### src/rtl/pea_out_sel_seq_pkg.sv
// Shared sizes, types and helpers for the PEA output-selector context sequencer.
package pea_out_sel_seq_pkg;

  localparam int N           = 2;
  localparam int N_OUT_PEA   = N * 2;
  localparam int LOG_M       = 3;
  localparam int KMEM_SIZE   = 4;
  localparam int SEL_BITS    = KMEM_SIZE * N_OUT_PEA * LOG_M;
  localparam int N_CFG_WORDS = (SEL_BITS + 31) / 32;
  localparam int LOG_KMEM    = (KMEM_SIZE > 1) ? $clog2(KMEM_SIZE) : 1;
  localparam int CFG_ADDR_W  = $clog2(N_CFG_WORDS) + 1;
  localparam int STORE_W     = N_CFG_WORDS * 32;
  localparam int NCTX_W      = LOG_KMEM + 1;

  typedef logic [LOG_M-1:0] pea_out_sel_t;
  typedef pea_out_sel_t [N_OUT_PEA-1:0] pea_out_sel_vec_t;
  typedef enum logic {SEQ_IDLE = 1'b0, SEQ_RUN = 1'b1} pea_out_seq_state_e;

  // Context i, output j lives at bits [(i*N_OUT_PEA+j)*LOG_M +: LOG_M] of the store.
  function automatic pea_out_sel_vec_t pick_ctx(input logic [STORE_W-1:0] store,
                                                input logic [LOG_KMEM-1:0] ctx);
    pea_out_sel_vec_t v;
    for (int j = 0; j < N_OUT_PEA; j++) begin
      v[j] = store[(int'(ctx) * N_OUT_PEA + j) * LOG_M +: LOG_M];
    end
    return v;
  endfunction

  function automatic logic [NCTX_W-1:0] eff_n_ctx(input logic [NCTX_W-1:0] n);
    if (n == NCTX_W'(0)) begin
      return NCTX_W'(1);
    end else if (n > NCTX_W'(KMEM_SIZE)) begin
      return NCTX_W'(KMEM_SIZE);
    end else begin
      return n;
    end
  endfunction

  function automatic logic [15:0] eff_period(input logic [15:0] p);
    return (p == 16'd0) ? 16'd1 : p;
  endfunction

endpackage

### src/rtl/pea_out_sel_seq_if.sv
// Config-word write bus into the selector store, with the reject pulse back to the host.
interface pea_out_sel_seq_if;
  import pea_out_sel_seq_pkg::*;

  logic                  cfg_we_i;
  logic [CFG_ADDR_W-1:0] cfg_addr_i;
  logic [31:0]           cfg_wdata_i;
  logic                  cfg_err_o;

  modport master (output cfg_we_i, output cfg_addr_i, output cfg_wdata_i, input cfg_err_o);
  modport slave  (input cfg_we_i, input cfg_addr_i, input cfg_wdata_i, output cfg_err_o);
endinterface

### src/rtl/pea_out_sel_seq_ctx_ctr.sv
// Period counter feeding a wrapping context counter; exposes both the registered and next context.
module pea_out_sel_ctx_ctr
  import pea_out_sel_seq_pkg::*;
(
  input  logic                clk_i,
  input  logic                rst_i,
  input  logic                clr_i,
  input  logic                en_i,
  input  logic [15:0]         period_i,
  input  logic [NCTX_W-1:0]   n_ctx_i,
  output logic [LOG_KMEM-1:0] ctx_o,
  output logic [LOG_KMEM-1:0] ctx_nxt_o,
  output logic                wrap_o,
  output logic                wrap_nxt_o
);

  logic [15:0]         cnt_q, cnt_d;
  logic [LOG_KMEM-1:0] ctx_q, ctx_d;
  logic                wrap_q, wrap_d;

  // Next count/context; clear dominates, a stalled cycle holds everything.
  always_comb begin
    cnt_d  = cnt_q;
    ctx_d  = ctx_q;
    wrap_d = 1'b0;
    if (clr_i) begin
      cnt_d = 16'd0;
      ctx_d = '0;
    end else if (en_i) begin
      if (cnt_q == period_i - 16'd1) begin
        cnt_d = 16'd0;
        if (NCTX_W'(ctx_q) == n_ctx_i - NCTX_W'(1)) begin
          ctx_d  = '0;
          wrap_d = 1'b1;
        end else begin
          ctx_d = ctx_q + LOG_KMEM'(1);
        end
      end else begin
        cnt_d = cnt_q + 16'd1;
      end
    end else begin
      cnt_d = cnt_q;
    end
  end

  // Counter state registers.
  always_ff @(posedge clk_i) begin
    if (rst_i) begin
      cnt_q  <= 16'd0;
      ctx_q  <= '0;
      wrap_q <= 1'b0;
    end else begin
      cnt_q  <= cnt_d;
      ctx_q  <= ctx_d;
      wrap_q <= wrap_d;
    end
  end

  assign ctx_o      = ctx_q;
  assign ctx_nxt_o  = ctx_d;
  assign wrap_o     = wrap_q;
  assign wrap_nxt_o = wrap_d;

endmodule

### src/rtl/pea_out_sel_seq.sv
// PEA output-selector store and context sequencer.
// PEA_OUT_SEL_SHADOW_EN: writes land in a shadow store copied to the active one in IDLE or at each wrap.
module pea_out_sel_seq
  import pea_out_sel_seq_pkg::*;
(
  input  logic                    clk_i,
  input  logic                    rst_i,
  pea_out_sel_seq_if.slave        cfg,
  input  logic                    start_i,
  input  logic                    stop_i,
  input  logic                    stall_i,
  input  logic [NCTX_W-1:0]       n_ctx_i,
  input  logic [15:0]             ctx_period_i,
  output pea_out_sel_vec_t        sel_output_o,
  output logic [LOG_KMEM-1:0]     ctx_idx_o,
  output logic                    busy_o,
  output logic                    ctx_wrap_o
);

  pea_out_seq_state_e  state_q;
  logic [STORE_W-1:0]  active_q, active_d;
  pea_out_sel_vec_t    sel_q;
  logic                busy_q, err_q, err_d;
  logic [15:0]         period_q;
  logic [NCTX_W-1:0]   n_ctx_q;
  logic                run_s, in_range_s, wr_ok_s, ctr_clr_s, ctr_en_s, wrap_nxt_s;
  logic [LOG_KMEM-1:0] ctx_nxt_s;
  logic [STORE_W-1:0]  wr_base_s, wr_store_s;

  // Control decode shared by the store and the counter.
  always_comb begin
    run_s      = (state_q == SEQ_RUN);
    in_range_s = (cfg.cfg_addr_i < CFG_ADDR_W'(N_CFG_WORDS));
    wr_ok_s    = cfg.cfg_we_i && in_range_s;
    ctr_clr_s  = !run_s || stop_i;
    ctr_en_s   = run_s && !stall_i;
  end

  // Merge the incoming config word into whichever store receives writes.
  always_comb begin
    wr_store_s = wr_base_s;
    for (int k = 0; k < N_CFG_WORDS; k++) begin
      wr_store_s[32*k +: 32] = (wr_ok_s && (cfg.cfg_addr_i == CFG_ADDR_W'(k)))
                               ? cfg.cfg_wdata_i : wr_base_s[32*k +: 32];
    end
  end

`ifdef PEA_OUT_SEL_SHADOW_EN
  logic [STORE_W-1:0] shadow_q;

  // Active store follows the shadow in IDLE and only refreshes on a wrap in RUN.
  always_comb begin
    wr_base_s = shadow_q;
    err_d     = cfg.cfg_we_i && !in_range_s;
    if (!run_s || wrap_nxt_s) begin
      active_d = wr_store_s;
    end else begin
      active_d = active_q;
    end
  end

  // Shadow store register.
  always_ff @(posedge clk_i) begin
    if (rst_i) begin
      shadow_q <= '0;
    end else begin
      shadow_q <= wr_store_s;
    end
  end
`else
  // Single store: writes only take effect while IDLE.
  always_comb begin
    wr_base_s = active_q;
    err_d     = cfg.cfg_we_i && (!in_range_s || run_s);
    if (run_s) begin
      active_d = active_q;
    end else begin
      active_d = wr_store_s;
    end
  end
`endif

  pea_out_sel_ctx_ctr u_ctr (
    .clk_i      (clk_i),
    .rst_i      (rst_i),
    .clr_i      (ctr_clr_s),
    .en_i       (ctr_en_s),
    .period_i   (period_q),
    .n_ctx_i    (n_ctx_q),
    .ctx_o      (ctx_idx_o),
    .ctx_nxt_o  (ctx_nxt_s),
    .wrap_o     (ctx_wrap_o),
    .wrap_nxt_o (wrap_nxt_s)
  );

  // Sequencer FSM, store and selector registers; selectors use the same next context as ctx_idx_o.
  always_ff @(posedge clk_i) begin
    if (rst_i) begin
      state_q  <= SEQ_IDLE;
      busy_q   <= 1'b0;
      err_q    <= 1'b0;
      sel_q    <= '0;
      active_q <= '0;
      period_q <= 16'd1;
      n_ctx_q  <= NCTX_W'(1);
    end else begin
      active_q <= active_d;
      err_q    <= err_d;
      sel_q    <= pick_ctx(active_d, ctx_nxt_s);
      case (state_q)
        SEQ_IDLE: begin
          if (start_i && !stop_i) begin
            state_q  <= SEQ_RUN;
            busy_q   <= 1'b1;
            period_q <= eff_period(ctx_period_i);
            n_ctx_q  <= eff_n_ctx(n_ctx_i);
          end else begin
            busy_q <= 1'b0;
          end
        end
        SEQ_RUN: begin
          if (stop_i) begin
            state_q <= SEQ_IDLE;
            busy_q  <= 1'b0;
          end else begin
            busy_q <= 1'b1;
          end
        end
        default: begin
          state_q <= SEQ_IDLE;
          busy_q  <= 1'b0;
        end
      endcase
    end
  end

  assign sel_output_o  = sel_q;
  assign busy_o        = busy_q;
  assign cfg.cfg_err_o = err_q;

endmodule

### src/flat_wrapper.sv
// flat-port wrapper written by rule: the top's interface ports become plain ports
module pea_out_sel_seq_flat import pea_out_sel_seq_pkg::*;
  (clk_i, rst_i, start_i, stop_i, stall_i, n_ctx_i, ctx_period_i, sel_output_o, ctx_idx_o, busy_o, ctx_wrap_o, cfg_cfg_we_i, cfg_cfg_addr_i, cfg_cfg_wdata_i, cfg_cfg_err_o);
  pea_out_sel_seq_if cfg_i ();
  input  logic clk_i;
  input  logic rst_i;
  input  logic start_i;
  input  logic stop_i;
  input  logic stall_i;
  input  logic [NCTX_W-1:0] n_ctx_i;
  input  logic [15:0] ctx_period_i;
  output pea_out_sel_vec_t sel_output_o;
  output logic [LOG_KMEM-1:0] ctx_idx_o;
  output logic busy_o;
  output logic ctx_wrap_o;
  input wire logic [$bits(cfg_i.cfg_we_i)-1:0] cfg_cfg_we_i;
  input wire logic [$bits(cfg_i.cfg_addr_i)-1:0] cfg_cfg_addr_i;
  input wire logic [$bits(cfg_i.cfg_wdata_i)-1:0] cfg_cfg_wdata_i;
  output wire logic [$bits(cfg_i.cfg_err_o)-1:0] cfg_cfg_err_o;
  assign cfg_i.cfg_we_i = cfg_cfg_we_i;
  assign cfg_i.cfg_addr_i = cfg_cfg_addr_i;
  assign cfg_i.cfg_wdata_i = cfg_cfg_wdata_i;
  assign cfg_cfg_err_o = cfg_i.cfg_err_o;
  pea_out_sel_seq u_core (.clk_i(clk_i), .rst_i(rst_i), .cfg(cfg_i), .start_i(start_i), .stop_i(stop_i), .stall_i(stall_i), .n_ctx_i(n_ctx_i), .ctx_period_i(ctx_period_i), .sel_output_o(sel_output_o), .ctx_idx_o(ctx_idx_o), .busy_o(busy_o), .ctx_wrap_o(ctx_wrap_o));
endmodule
### config.mk
export PLATFORM = ihp-sg13g2
export DESIGN_NAME = pea_out_sel_seq_flat
export DESIGN_NICKNAME = d
export VERILOG_FILES = /design/src/rtl/pea_out_sel_seq_pkg.sv /design/src/rtl/pea_out_sel_seq_if.sv /design/src/rtl/pea_out_sel_seq_ctx_ctr.sv /design/src/rtl/pea_out_sel_seq.sv /design/src/flat_wrapper.sv
export SDC_FILE = /design/constraint.sdc
export NUM_CORES = 1
export LEC_CHECK = 0
export BUFFER_PORTS_ARGS = -buffer_cell sg13g2_buf_4
export CORE_ASPECT_RATIO = 0.9
export CORE_UTILIZATION = 45
export CTS_CLUSTER_DIAMETER = 100
export DETAILED_ROUTE_END_ITERATION = 7
export PLACE_DENSITY = 0.71
export SLEW_MARGIN = 25
export SYNTH_ARGS = -nofsm -noshare
export SYNTH_HDL_FRONTEND = slang
export SYNTH_SLANG_ARGS = --single-unit
### constraint.sdc
create_clock -name clk_i -period 2.8 [get_ports clk_i]
set_clock_uncertainty 0.05 [all_clocks]
set_input_delay 0.42 -clock clk_i [delete_from_list [all_inputs] [get_ports clk_i]]
set_output_delay 0.42 -clock clk_i [all_outputs]
set_load 0.01 [all_outputs]
==> impl_metrics.env, run 1 <==
export IMPL_synth_area_um2=10000
export IMPL_drc=0
export IMPL_cts_setup_buffers=0
export IMPL_clockRootBuffer="buf_8"
export IMPL_h_tree_depth=4
export IMPL_die_w_um=192
export IMPL_drv_fanout=1
export IMPL_worst_slew_margin_rel_pct=76.7
export IMPL_synth_top_area_share_pct=49.0
export IMPL_routedWlPerCell_um=23.8
export IMPL_viasPerCell=5.58
export IMPL_yosys_register_bits=100
export IMPL_path_clk_slew_ns=0.03
export IMPL_synth_simple_area_share_pct=25.6
export IMPL_rows=37
export IMPL_synth_compound_area_share_pct=11.5
export IMPL_yosysUniqueCellTypes=33
export IMPL_p_sw_uw=578
export IMPL_tns_ns=0
export IMPL_clkSinkCount=100
export IMPL_syn_area_per_cell_um2=16.0
export IMPL_core_um2=21900
export IMPL_grt_pass1_wl_mm=31.2
export IMPL_crit_path_start_kind="flip-flop"
export IMPL_cts_resized=0
export IMPL_nets=873
export IMPL_num_vias=4595
export IMPL_worstPathMaxFanout=8
export IMPL_vdd_drop_max_mv=3.53
export IMPL_die_h_um=176
export IMPL_yosysTopAreaCell="dfrbpq_1"
export IMPL_hold_violations=0
export IMPL_cts_buffer_depth=2
export IMPL_seq_power_share_pct=56.4
export IMPL_status="finished with violations"
export IMPL_post_route_period_util_pct=88.3
export IMPL_insertion_delay_ns=0.31
export IMPL_synth_area_leaders="dfrbpq_1 (49%), nand2_1 (6.5%), a21oi_1 (5.8%)"
export IMPL_ctsHoldBuffers=0
export IMPL_setup_viol=0
export IMPL_ant_nets=0
export IMPL_grt_antenna_before_repair=0
export IMPL_postRouteWirelength_mm=19.6
export IMPL_synth_mux_area_share_pct=4.53
export IMPL_taps=0
export IMPL_slew_violations=0
export IMPL_grt_pass1_vias=4826
export IMPL_maxCapViolations=0
export IMPL_port_buffers=75
export IMPL_grt_util_all_layers_pct=8.03
export IMPL_synthXorXnorAreaFrac_pct=4.79
export IMPL_antenna_cells=0
export IMPL_rsz0062_at_grt="no"
export IMPL_power_density_nw_per_um2=282
export IMPL_power_frac_clock_pct=36.9
export IMPL_cts_buffers=17
export IMPL_p_leak_nw=647
export IMPL_synth_comb_area_leader="simple AND/OR/NAND/NOR gates"
export IMPL_initial_utilization_pct=45.7
export IMPL_cts_tree="done"
export IMPL_cp_arrival_ns=2.59
export IMPL_cp_startpoint="u_core.period_q[0]"
export IMPL_p_int_mw=2.96
export IMPL_drive_gt1_share_pct=11.8
export IMPL_gp_congestion=0.489
export IMPL_grt_ovfl_total=0
export IMPL_switching_share_pct=16.4
export IMPL_min_from="stop_i"
export IMPL_critPathRequiredTime_ns=2.92
export IMPL_power_total_mw=3.54
export IMPL_dieArea_um2=33900
export IMPL_tightest_slew_ns=0.585
export IMPL_ios=76
export IMPL_synth_seq_area_share_pct=49.0
export IMPL_path_class="reg2reg"
export IMPL_combPwrFrac_pct=6.7
export IMPL_max_freq_mhz=404
export IMPL_post_route_min_period_ns=2.47
export IMPL_synth_main_ff_cell="dfrbpq_1"
export IMPL_syn_instance_count=625
export IMPL_dpl_hpwl_mm=15.8
export IMPL_synth_most_common_cell="dfrbpq_1"
export IMPL_drt_iter0_drc=248
export IMPL_hp_class="in2reg"
export IMPL_synth_common_cells="dfrbpq_1 (100), nand2_1 (89), a21oi_1 (64)"
export IMPL_first_pass_iters=4
export IMPL_reg2reg_from="u_core.period_q[0]"
export IMPL_grt_max_degree=17
export IMPL_end_kind="flip-flop"
export IMPL_area_growth_pct=25.2
export IMPL_violations="max-fanout violations"
export IMPL_yosys_warnings=1
-- logic make-up after synthesis --
logic type / Yosys count
other: 1
multiplexers: 25
AO/OA/AOI/OAI: 116
flip-flops: 100
XOR/XNOR: 33
AND/OR/NAND/NOR: 294
buffers and inverters: 56
-- cell type report --
| class | instances | area (um^2) |
|---|---|---|
| Multi-Input combinational cell | 468 | 4650 |
| Sequential cell | 100 | 4900 |
| Clock inverter | 12 | 65.3 |
| Timing Repair Buffer | 115 | 1380 |
| Fill cell | 1229 | 9350 |
| Tie cell | 100 | 726 |
| Clock buffer | 17 | 749 |
| Inverter | 12 | 65.3 |
-- power groups by stage --
stage	registers, mW	logic (mW)	clock network [mW]
2_1_floorplan	2.01	0.141	0
3_3_place_gp	2.01	0.228	0
3_5_place_dp	2.01	0.231	0
4_1_cts	1.99	0.233	1.33
5_1_grt	2.00	0.261	1.39
6_report	2.00	0.235	1.30
-- worst paths after layout --
| kind | endpoint | slack, ns | cells after the start |
|---|---|---|---|
| worst max-delay path | u_core.sel_output_o[2] | 0.33 | 10 |
| worst min-delay path | u_core.busy_o | 0.22 | 2 |
| worst max register to register | u_core.sel_output_o[2] | 0.33 | 10 |
| worst min register to register | u_core.active_q[45] | 0.26 | 2 |
-- metal layers --
layer	up-vias	global-route usage, %	wire [um]
Metal5	-	0	0
Metal4	0	0	363
Metal3	73	13.4	9110
Metal2	2029	19.3	10100
Metal1	2493	-	-
-- critical path: stages (launching register included) --
cell	delay [ns]
dfrbpq_1	0.23
nor4_2	0.31
nand3_1	0.23
and2_1	0.13
a21o_1	0.12
a221oi_1	0.31
nand3_1	0.24
a21oi_2	0.22
buf_1	0.21
mux2_1	0.20
o21ai_1	0.08
-- sequential cells by signal (all words and copies together), names as in the netlist --
register,count
u_core.u_ctr.wrap_o,1
u_core.u_ctr.cnt_q,16
u_core.busy_o,1
u_core.period_q,16
u_core.cfg.cfg_err_o,1
u_core.u_ctr.ctx_o,2
u_core.n_ctx_q,3
u_core.active_q,48
u_core.sel_output_o,12
-- stage by stage --
step                util, %  setup WS, ns  cells  area (um^2)  hold WS (ns)
global placement       53.5         0.474    795        11700         0.238
global route           57.3        0.0566    824        12500         0.170
CTS                    57.3         0.320    824        12500         0.203
finish                 57.3         0.326    824        12500         0.216
detailed placement     53.5         0.363    795        11700         0.246
floorplan                 -         0.839    724        10700         0.228
-- cell usage in the layout, fill, tap and decap left out, types with 13 or more instances in the layout --
cell type / n
buf_4: 75
buf_16: 16
inv_1: 24
a21oi_1: 64
o21ai_1: 23
dfrbpq_1: 100
nand3_1: 22
xor2_1: 14
nor2_1: 54
tiehi: 100
nor2b_1: 30
nor3_1: 13
mux2_1: 25
xnor2_1: 19
buf_1: 39
and2_1: 29
nand2_1: 89
Power figures use the tool's default switching activity.
==> run 2: changes to the inputs <==
--- a/config.mk
+++ b/config.mk
@@ -8,6 +8,7 @@
 export BUFFER_PORTS_ARGS = -buffer_cell sg13g2_buf_4
 export CORE_ASPECT_RATIO = 0.9
 export CORE_UTILIZATION = 45
+export CTS_BUF_LIST = sg13g2_buf_2 sg13g2_buf_4 sg13g2_buf_8
 export CTS_CLUSTER_DIAMETER = 100
 export DETAILED_ROUTE_END_ITERATION = 7
 export PLACE_DENSITY = 0.71
==> impl_metrics.env, run 2 (synthesis results as in run 1) <==
export IMPL_post_route_period_util_pct=88.0
export IMPL_crit_family="simple AND/OR/NAND/NOR gates"
export IMPL_placed_area_um2=11700
export IMPL_slew_violations=0
export IMPL_cts_buffers=17
export IMPL_critical_path_endpoint="u_core.sel_output_o[2]"
export IMPL_vdd_drop_max_mv=3.79
export IMPL_tightest_slew_ns=0.569
export IMPL_cp_slowest_cell="a221oi_1"
export IMPL_violations="max-fanout violations"
export IMPL_hold_violations=0
export IMPL_drive_gt1_share_pct=11.8
export IMPL_crit_path_max_incr_delay_ns=0.31
export IMPL_area_growth_pct=21.8
export IMPL_num_vias=4588
export IMPL_p_leak_nw=657
export IMPL_final_util_pct=55.7
export IMPL_cp_depth=10
export IMPL_cts_setup_buffers=0
export IMPL_postRouteWirelength_mm=19.4
export IMPL_maxCapViolations=0
export IMPL_gp_congestion=0.489
export IMPL_initial_utilization_pct=45.7
export IMPL_clockRootBuffer="buf_8"
export IMPL_routedWlPerCell_um=23.5
export IMPL_reg2regPathDepth=10
export IMPL_grt_util_all_layers_pct=7.85
export IMPL_core_um2=21900
export IMPL_ctsHoldBuffers=0
export IMPL_end_kind="flip-flop"
export IMPL_critPathRequiredTime_ns=2.85
export IMPL_worstPathMaxFanout=8
export IMPL_grt_max_degree=17
export IMPL_antenna_cells=0
export IMPL_nets=873
export IMPL_status="finished with violations"
export IMPL_rows=37
export IMPL_clkSinkCount=100
export IMPL_switching_share_pct=16.5
export IMPL_cp_startpoint="u_core.period_q[0]"
export IMPL_instances_no_fill=824
export IMPL_cp_arrival_ns=2.52
export IMPL_ant_nets=0
export IMPL_place_inst=795
export IMPL_largest_reg_flops=48
export IMPL_crit_buf_inv=1
export IMPL_grt_ovfl_total=0
export IMPL_p_sw_uw=501
export IMPL_dpl_hpwl_mm=15.8
export IMPL_grt_antenna_before_repair=0
export IMPL_grt_pass1_vias=4808
export IMPL_setup_viol=0
export IMPL_max_flop_register="u_core.active_q"
export IMPL_post_route_min_period_ns=2.47
export IMPL_port_buffers=75
export IMPL_combPwrFrac_pct=7.7
export IMPL_layout_common_cells="dfrbpq_1 (100), tiehi (100), nand2_1 (89), buf_4 (75), a21oi_1 (64)"
export IMPL_place_ws_ns=0.363
export IMPL_grt_pass1_wl_mm=30.7
export IMPL_path_clk_slew_ns=0.03
export IMPL_drt_iter0_drc=215
export IMPL_cts_tree="done"
export IMPL_post_route_cell_area_um2=12200
export IMPL_h_tree_depth=4
export IMPL_power_frac_clock_pct=26.8
export IMPL_fillers=1258
export IMPL_die_w_um=192
export IMPL_cts_buffer_depth=2
export IMPL_cpMostUsedCell="nand3_1"
export IMPL_ios=76
export IMPL_path_class="reg2reg"
export IMPL_r2r_setup_slack_ns=0.33
export IMPL_reg2reg_from="u_core.period_q[0]"
export IMPL_insertion_delay_ns=0.23
export IMPL_reg2reg_to="u_core.sel_output_o[2]"
export IMPL_drv_fanout=1
export IMPL_taps=0
export IMPL_hp_class="reg2reg"
export IMPL_rsz0062_at_grt="no"
export IMPL_p_int_mw=2.54
export IMPL_drc=0
export IMPL_worst_slew_margin_rel_pct=77.3
export IMPL_cts_resized=0
export IMPL_viasPerCell=5.57
export IMPL_setup_ws_ns=0.335
export IMPL_die_h_um=176
export IMPL_power_density_nw_per_um2=250
export IMPL_max_freq_mhz=406
export IMPL_dieArea_um2=33900
export IMPL_top_regs="u_core.active_q: 48 flops, u_core.period_q: 16 flops, u_core.u_ctr.cnt_q: 16 flops"
export IMPL_seq_power_share_pct=65.5
export IMPL_worstPathCellList="nor4_2 > nand3_1 > and2_1 > a21o_1 > a221oi_1 > nand3_1 > a21oi_2 > buf_1 > mux2_1 > o21ai_1"
export IMPL_crit_path_start_kind="flip-flop"
export IMPL_tns_ns=0
export IMPL_first_pass_iters=4
==> run 2: power by group through the flow <==
stage | Sequential, mW | Combinational (mW) | Clock (mW)
after floorplan | 2.01 | 0.141 | 0
after CTS | 1.99 | 0.233 | 0.838
final | 1.99 | 0.234 | 0.815
after detailed placement | 2.01 | 0.231 | 0
after global routing | 1.99 | 0.261 | 0.889
after global placement | 2.01 | 0.228 | 0
==> run 2: worst min-delay path, delay by kind of cell (launching register included) <==
kind	cells	cell delay (ns)
AOI/OAI and AO/OA	1	0.05
DFF	1	0.18
and+or+nand+nor	1	0.04
==> run 2: final cells by class <==
type / count / area [um^2] / area share (%)
tie cells: 100 / 726 / 5.96
inverters: 12 / 65.3 / 0.536
multi-input cells: 468 / 4650 / 38.1
clock inverters: 12 / 65.3 / 0.536
flip-flops and latches: 100 / 4900 / 40.2
repair buffers: 115 / 1380 / 11.3
clock buffers: 17 / 401 / 3.29
==> run 2: worst min-delay path by stage <==
stage                             start             endpoint  slack [ns]  cells past startpoint
global placement    u_core.active_q[13]  u_core.active_q[13]        0.24                      2
detailed placement   u_core.active_q[1]   u_core.active_q[1]        0.25                      2
CTS                  u_core.active_q[1]   u_core.active_q[1]        0.25                      2
floorplan            u_core.active_q[1]   u_core.active_q[1]        0.23                      2
global route                     stop_i        u_core.busy_o        0.27                      2
finish               u_core.active_q[1]   u_core.active_q[1]        0.26                      2
==> run 2: through the flow <==
step	total power [mW]	hold WS, ns
final	3.04	0.256
after global routing	3.14	0.267
after CTS	3.06	0.255
after detailed placement	2.24	0.246
after global placement	2.24	0.238
after floorplan	2.15	0.228
==> run 2: routing by layer <==
layer / GRT usage [%] / vias to the layer above / wire (um)
Metal1: - / 2486 / -
Metal2: 18.5 / 2014 / 9840
Metal3: 13.4 / 86 / 9050
Metal4: 0 / 2 / 480
Metal5: 0 / - / 9
==> run 3: changes to the inputs <==
--- a/config.mk
+++ b/config.mk
@@ -6,7 +6,7 @@
 export NUM_CORES = 1
 export LEC_CHECK = 0
 export BUFFER_PORTS_ARGS = -buffer_cell sg13g2_buf_4
-export CORE_ASPECT_RATIO = 0.9
+export CORE_ASPECT_RATIO = 1.2
 export CORE_UTILIZATION = 45
 export CTS_BUF_LIST = sg13g2_buf_2 sg13g2_buf_4 sg13g2_buf_8
 export CTS_CLUSTER_DIAMETER = 100
==> impl_metrics.env, run 3 (synthesis results as in run 1) <==
export IMPL_holdWs_ns=0.252
export IMPL_critPathRequiredTime_ns=2.85
export IMPL_cts_buffers=17
export IMPL_ctsHoldBuffers=0
export IMPL_hold_violations=0
export IMPL_maxCapViolations=0
export IMPL_slew_violations=0
export IMPL_dieArea_um2=33900
export IMPL_ant_nets=0
export IMPL_cts_tree="done"
export IMPL_grt_util_all_layers_pct=8.16
export IMPL_gp_congestion=0.528
export IMPL_initial_utilization_pct=46.4
export IMPL_reg2regPathDepth=10
export IMPL_dpl_hpwl_mm=15.9
export IMPL_drt_iter0_drc=233
export IMPL_regArea_um2=4900
export IMPL_max_flop_register="u_core.active_q"
export IMPL_top_regs="u_core.active_q: 48 flops, u_core.period_q: 16 flops, u_core.u_ctr.cnt_q: 16 flops"
export IMPL_max_freq_mhz=407
export IMPL_grt_pass1_vias=4883
export IMPL_layout_common_cells="dfrbpq_1 (100), tiehi (100), nand2_1 (89), buf_4 (75), a21oi_1 (64)"
export IMPL_largest_reg_flops=48
export IMPL_cts_buffer_depth=2
export IMPL_crit_buf_inv=1
export IMPL_final_util_pct=56.6
export IMPL_grt_max_degree=17
export IMPL_grt_pass1_wl_mm=31.5
export IMPL_die_h_um=198
export IMPL_violations="max-fanout violations"
export IMPL_clockRootBuffer="buf_8"
export IMPL_core_um2=21600
export IMPL_worst_slew_margin_rel_pct=82.8
export IMPL_rows=42
export IMPL_path_clk_slew_ns=0.03
export IMPL_p_leak_nw=645
export IMPL_cp_arrival_ns=2.51
export IMPL_post_route_period_util_pct=87.7
export IMPL_end_kind="flip-flop"
export IMPL_antenna_cells=0
export IMPL_drv_fanout=1
export IMPL_taps=0
export IMPL_grt_antenna_before_repair=0
export IMPL_setup_viol=0
export IMPL_cp_slowest_cell="nor4_2"
export IMPL_cts_setup_buffers=0
export IMPL_area_growth_pct=21.9
export IMPL_cts_resized=0
export IMPL_insertion_delay_ns=0.24
export IMPL_crit_path_max_incr_delay_ns=0.34
export IMPL_multi_input_area_um2=4650
export IMPL_rsz0062_at_grt="no"
export IMPL_path_class="reg2reg"
export IMPL_crit_path_start_kind="flip-flop"
export IMPL_postRouteWirelength_mm=19.8
export IMPL_viasPerCell=5.69
export IMPL_port_buffers=75
export IMPL_min_path_cells=2
export IMPL_drc=0
export IMPL_hp_class="reg2reg"
export IMPL_worstPathMaxFanout=7
export IMPL_grt_ovfl_total=0
export IMPL_die_w_um=171
export IMPL_status="finished with violations"
export IMPL_post_route_min_period_ns=2.46
export IMPL_worstPathCellList="nor4_2 > nand3_1 > and2_1 > a21o_1 > a221oi_1 > buf_1 > nand4_1 > o21ai_1 > a22oi_1 > a21oi_1"
export IMPL_nets=875
export IMPL_num_vias=4702
export IMPL_power_density_nw_per_um2=250
export IMPL_first_pass_iters=5
export IMPL_h_tree_depth=4
export IMPL_fillers=1196
export IMPL_vdd_drop_max_mv=4.44
export IMPL_routedWlPerCell_um=23.9
export IMPL_cp_depth=10
export IMPL_drive_gt1_share_pct=11.7
export IMPL_clkSinkCount=100
export IMPL_tightest_slew_ns=0.430
export IMPL_crit_family="simple AND/OR/NAND/NOR gates"
export IMPL_ios=76
export IMPL_tns_ns=0
==> run 3: changes by cell type in the layout (fill, tap and decap cells not counted) <==
cell | previous run | this run
buf_1 | 39 | 41
==> run 3: stage by stage <==
stage | power, mW | instance area [um^2] | cells | setup slack [ns]
after floorplan | 2.15 | 10700 | 724 | 0.839
after global placement | 2.24 | 11700 | 797 | 0.552
after detailed placement | 2.24 | 11700 | 797 | 0.433
after CTS | 3.07 | 12200 | 826 | 0.410
after global routing | 3.16 | 12200 | 826 | 0.153
final | 3.06 | 12200 | 826 | 0.344
==> run 3: routing by layer <==
layer	part of all wire (%)	GRT usage [%]	wire length, um	up-vias
Metal1	-	-	-	2495
Metal2	55	21.4	10900	2090
Metal3	42	12.1	8200	115
Metal4	3.2	0.0922	625	2
Metal5	0.030	0	6	-
==> run 3: worst reg2reg max path, stage by stage (launching register included) <==
cell,delay (ns)
dfrbpq_1,0.23
nor4_2,0.34
nand3_1,0.24
and2_1,0.13
a21o_1,0.12
a221oi_1,0.23
buf_1,0.18
nand4_1,0.30
o21ai_1,0.25
a22oi_1,0.16
a21oi_1,0.11
==> run 3: path summary, 6_finish.rpt <==
kind / slack (ns) / from / endpoint
max: 0.34 / u_core.period_q[0] / u_core.sel_output_o[0]
min: 0.25 / u_core.active_q[14] / u_core.active_q[14]
max reg2reg: 0.34 / u_core.period_q[0] / u_core.sel_output_o[0]
min reg2reg: 0.25 / u_core.active_q[14] / u_core.active_q[14]
==> run 3: power by group <==
| part | internal (mW) | switching [mW] | total [mW] |
|---|---|---|---|
| clock network | 0.456 | 0.371 | 0.827 |
| logic | 0.109 | 0.126 | 0.235 |
| registers | 1.98 | 0.0148 | 1.99 |
==> run 3: cell type report <==
type | instances | share of cell area (%)
Clock buffer | 17 | 3.29
Clock inverter | 12 | 0.535
Inverter | 12 | 0.535
Multi-Input combinational cell | 468 | 38.1
Sequential cell | 100 | 40.2
Tie cell | 100 | 5.95
Timing Repair Buffer | 117 | 11.4
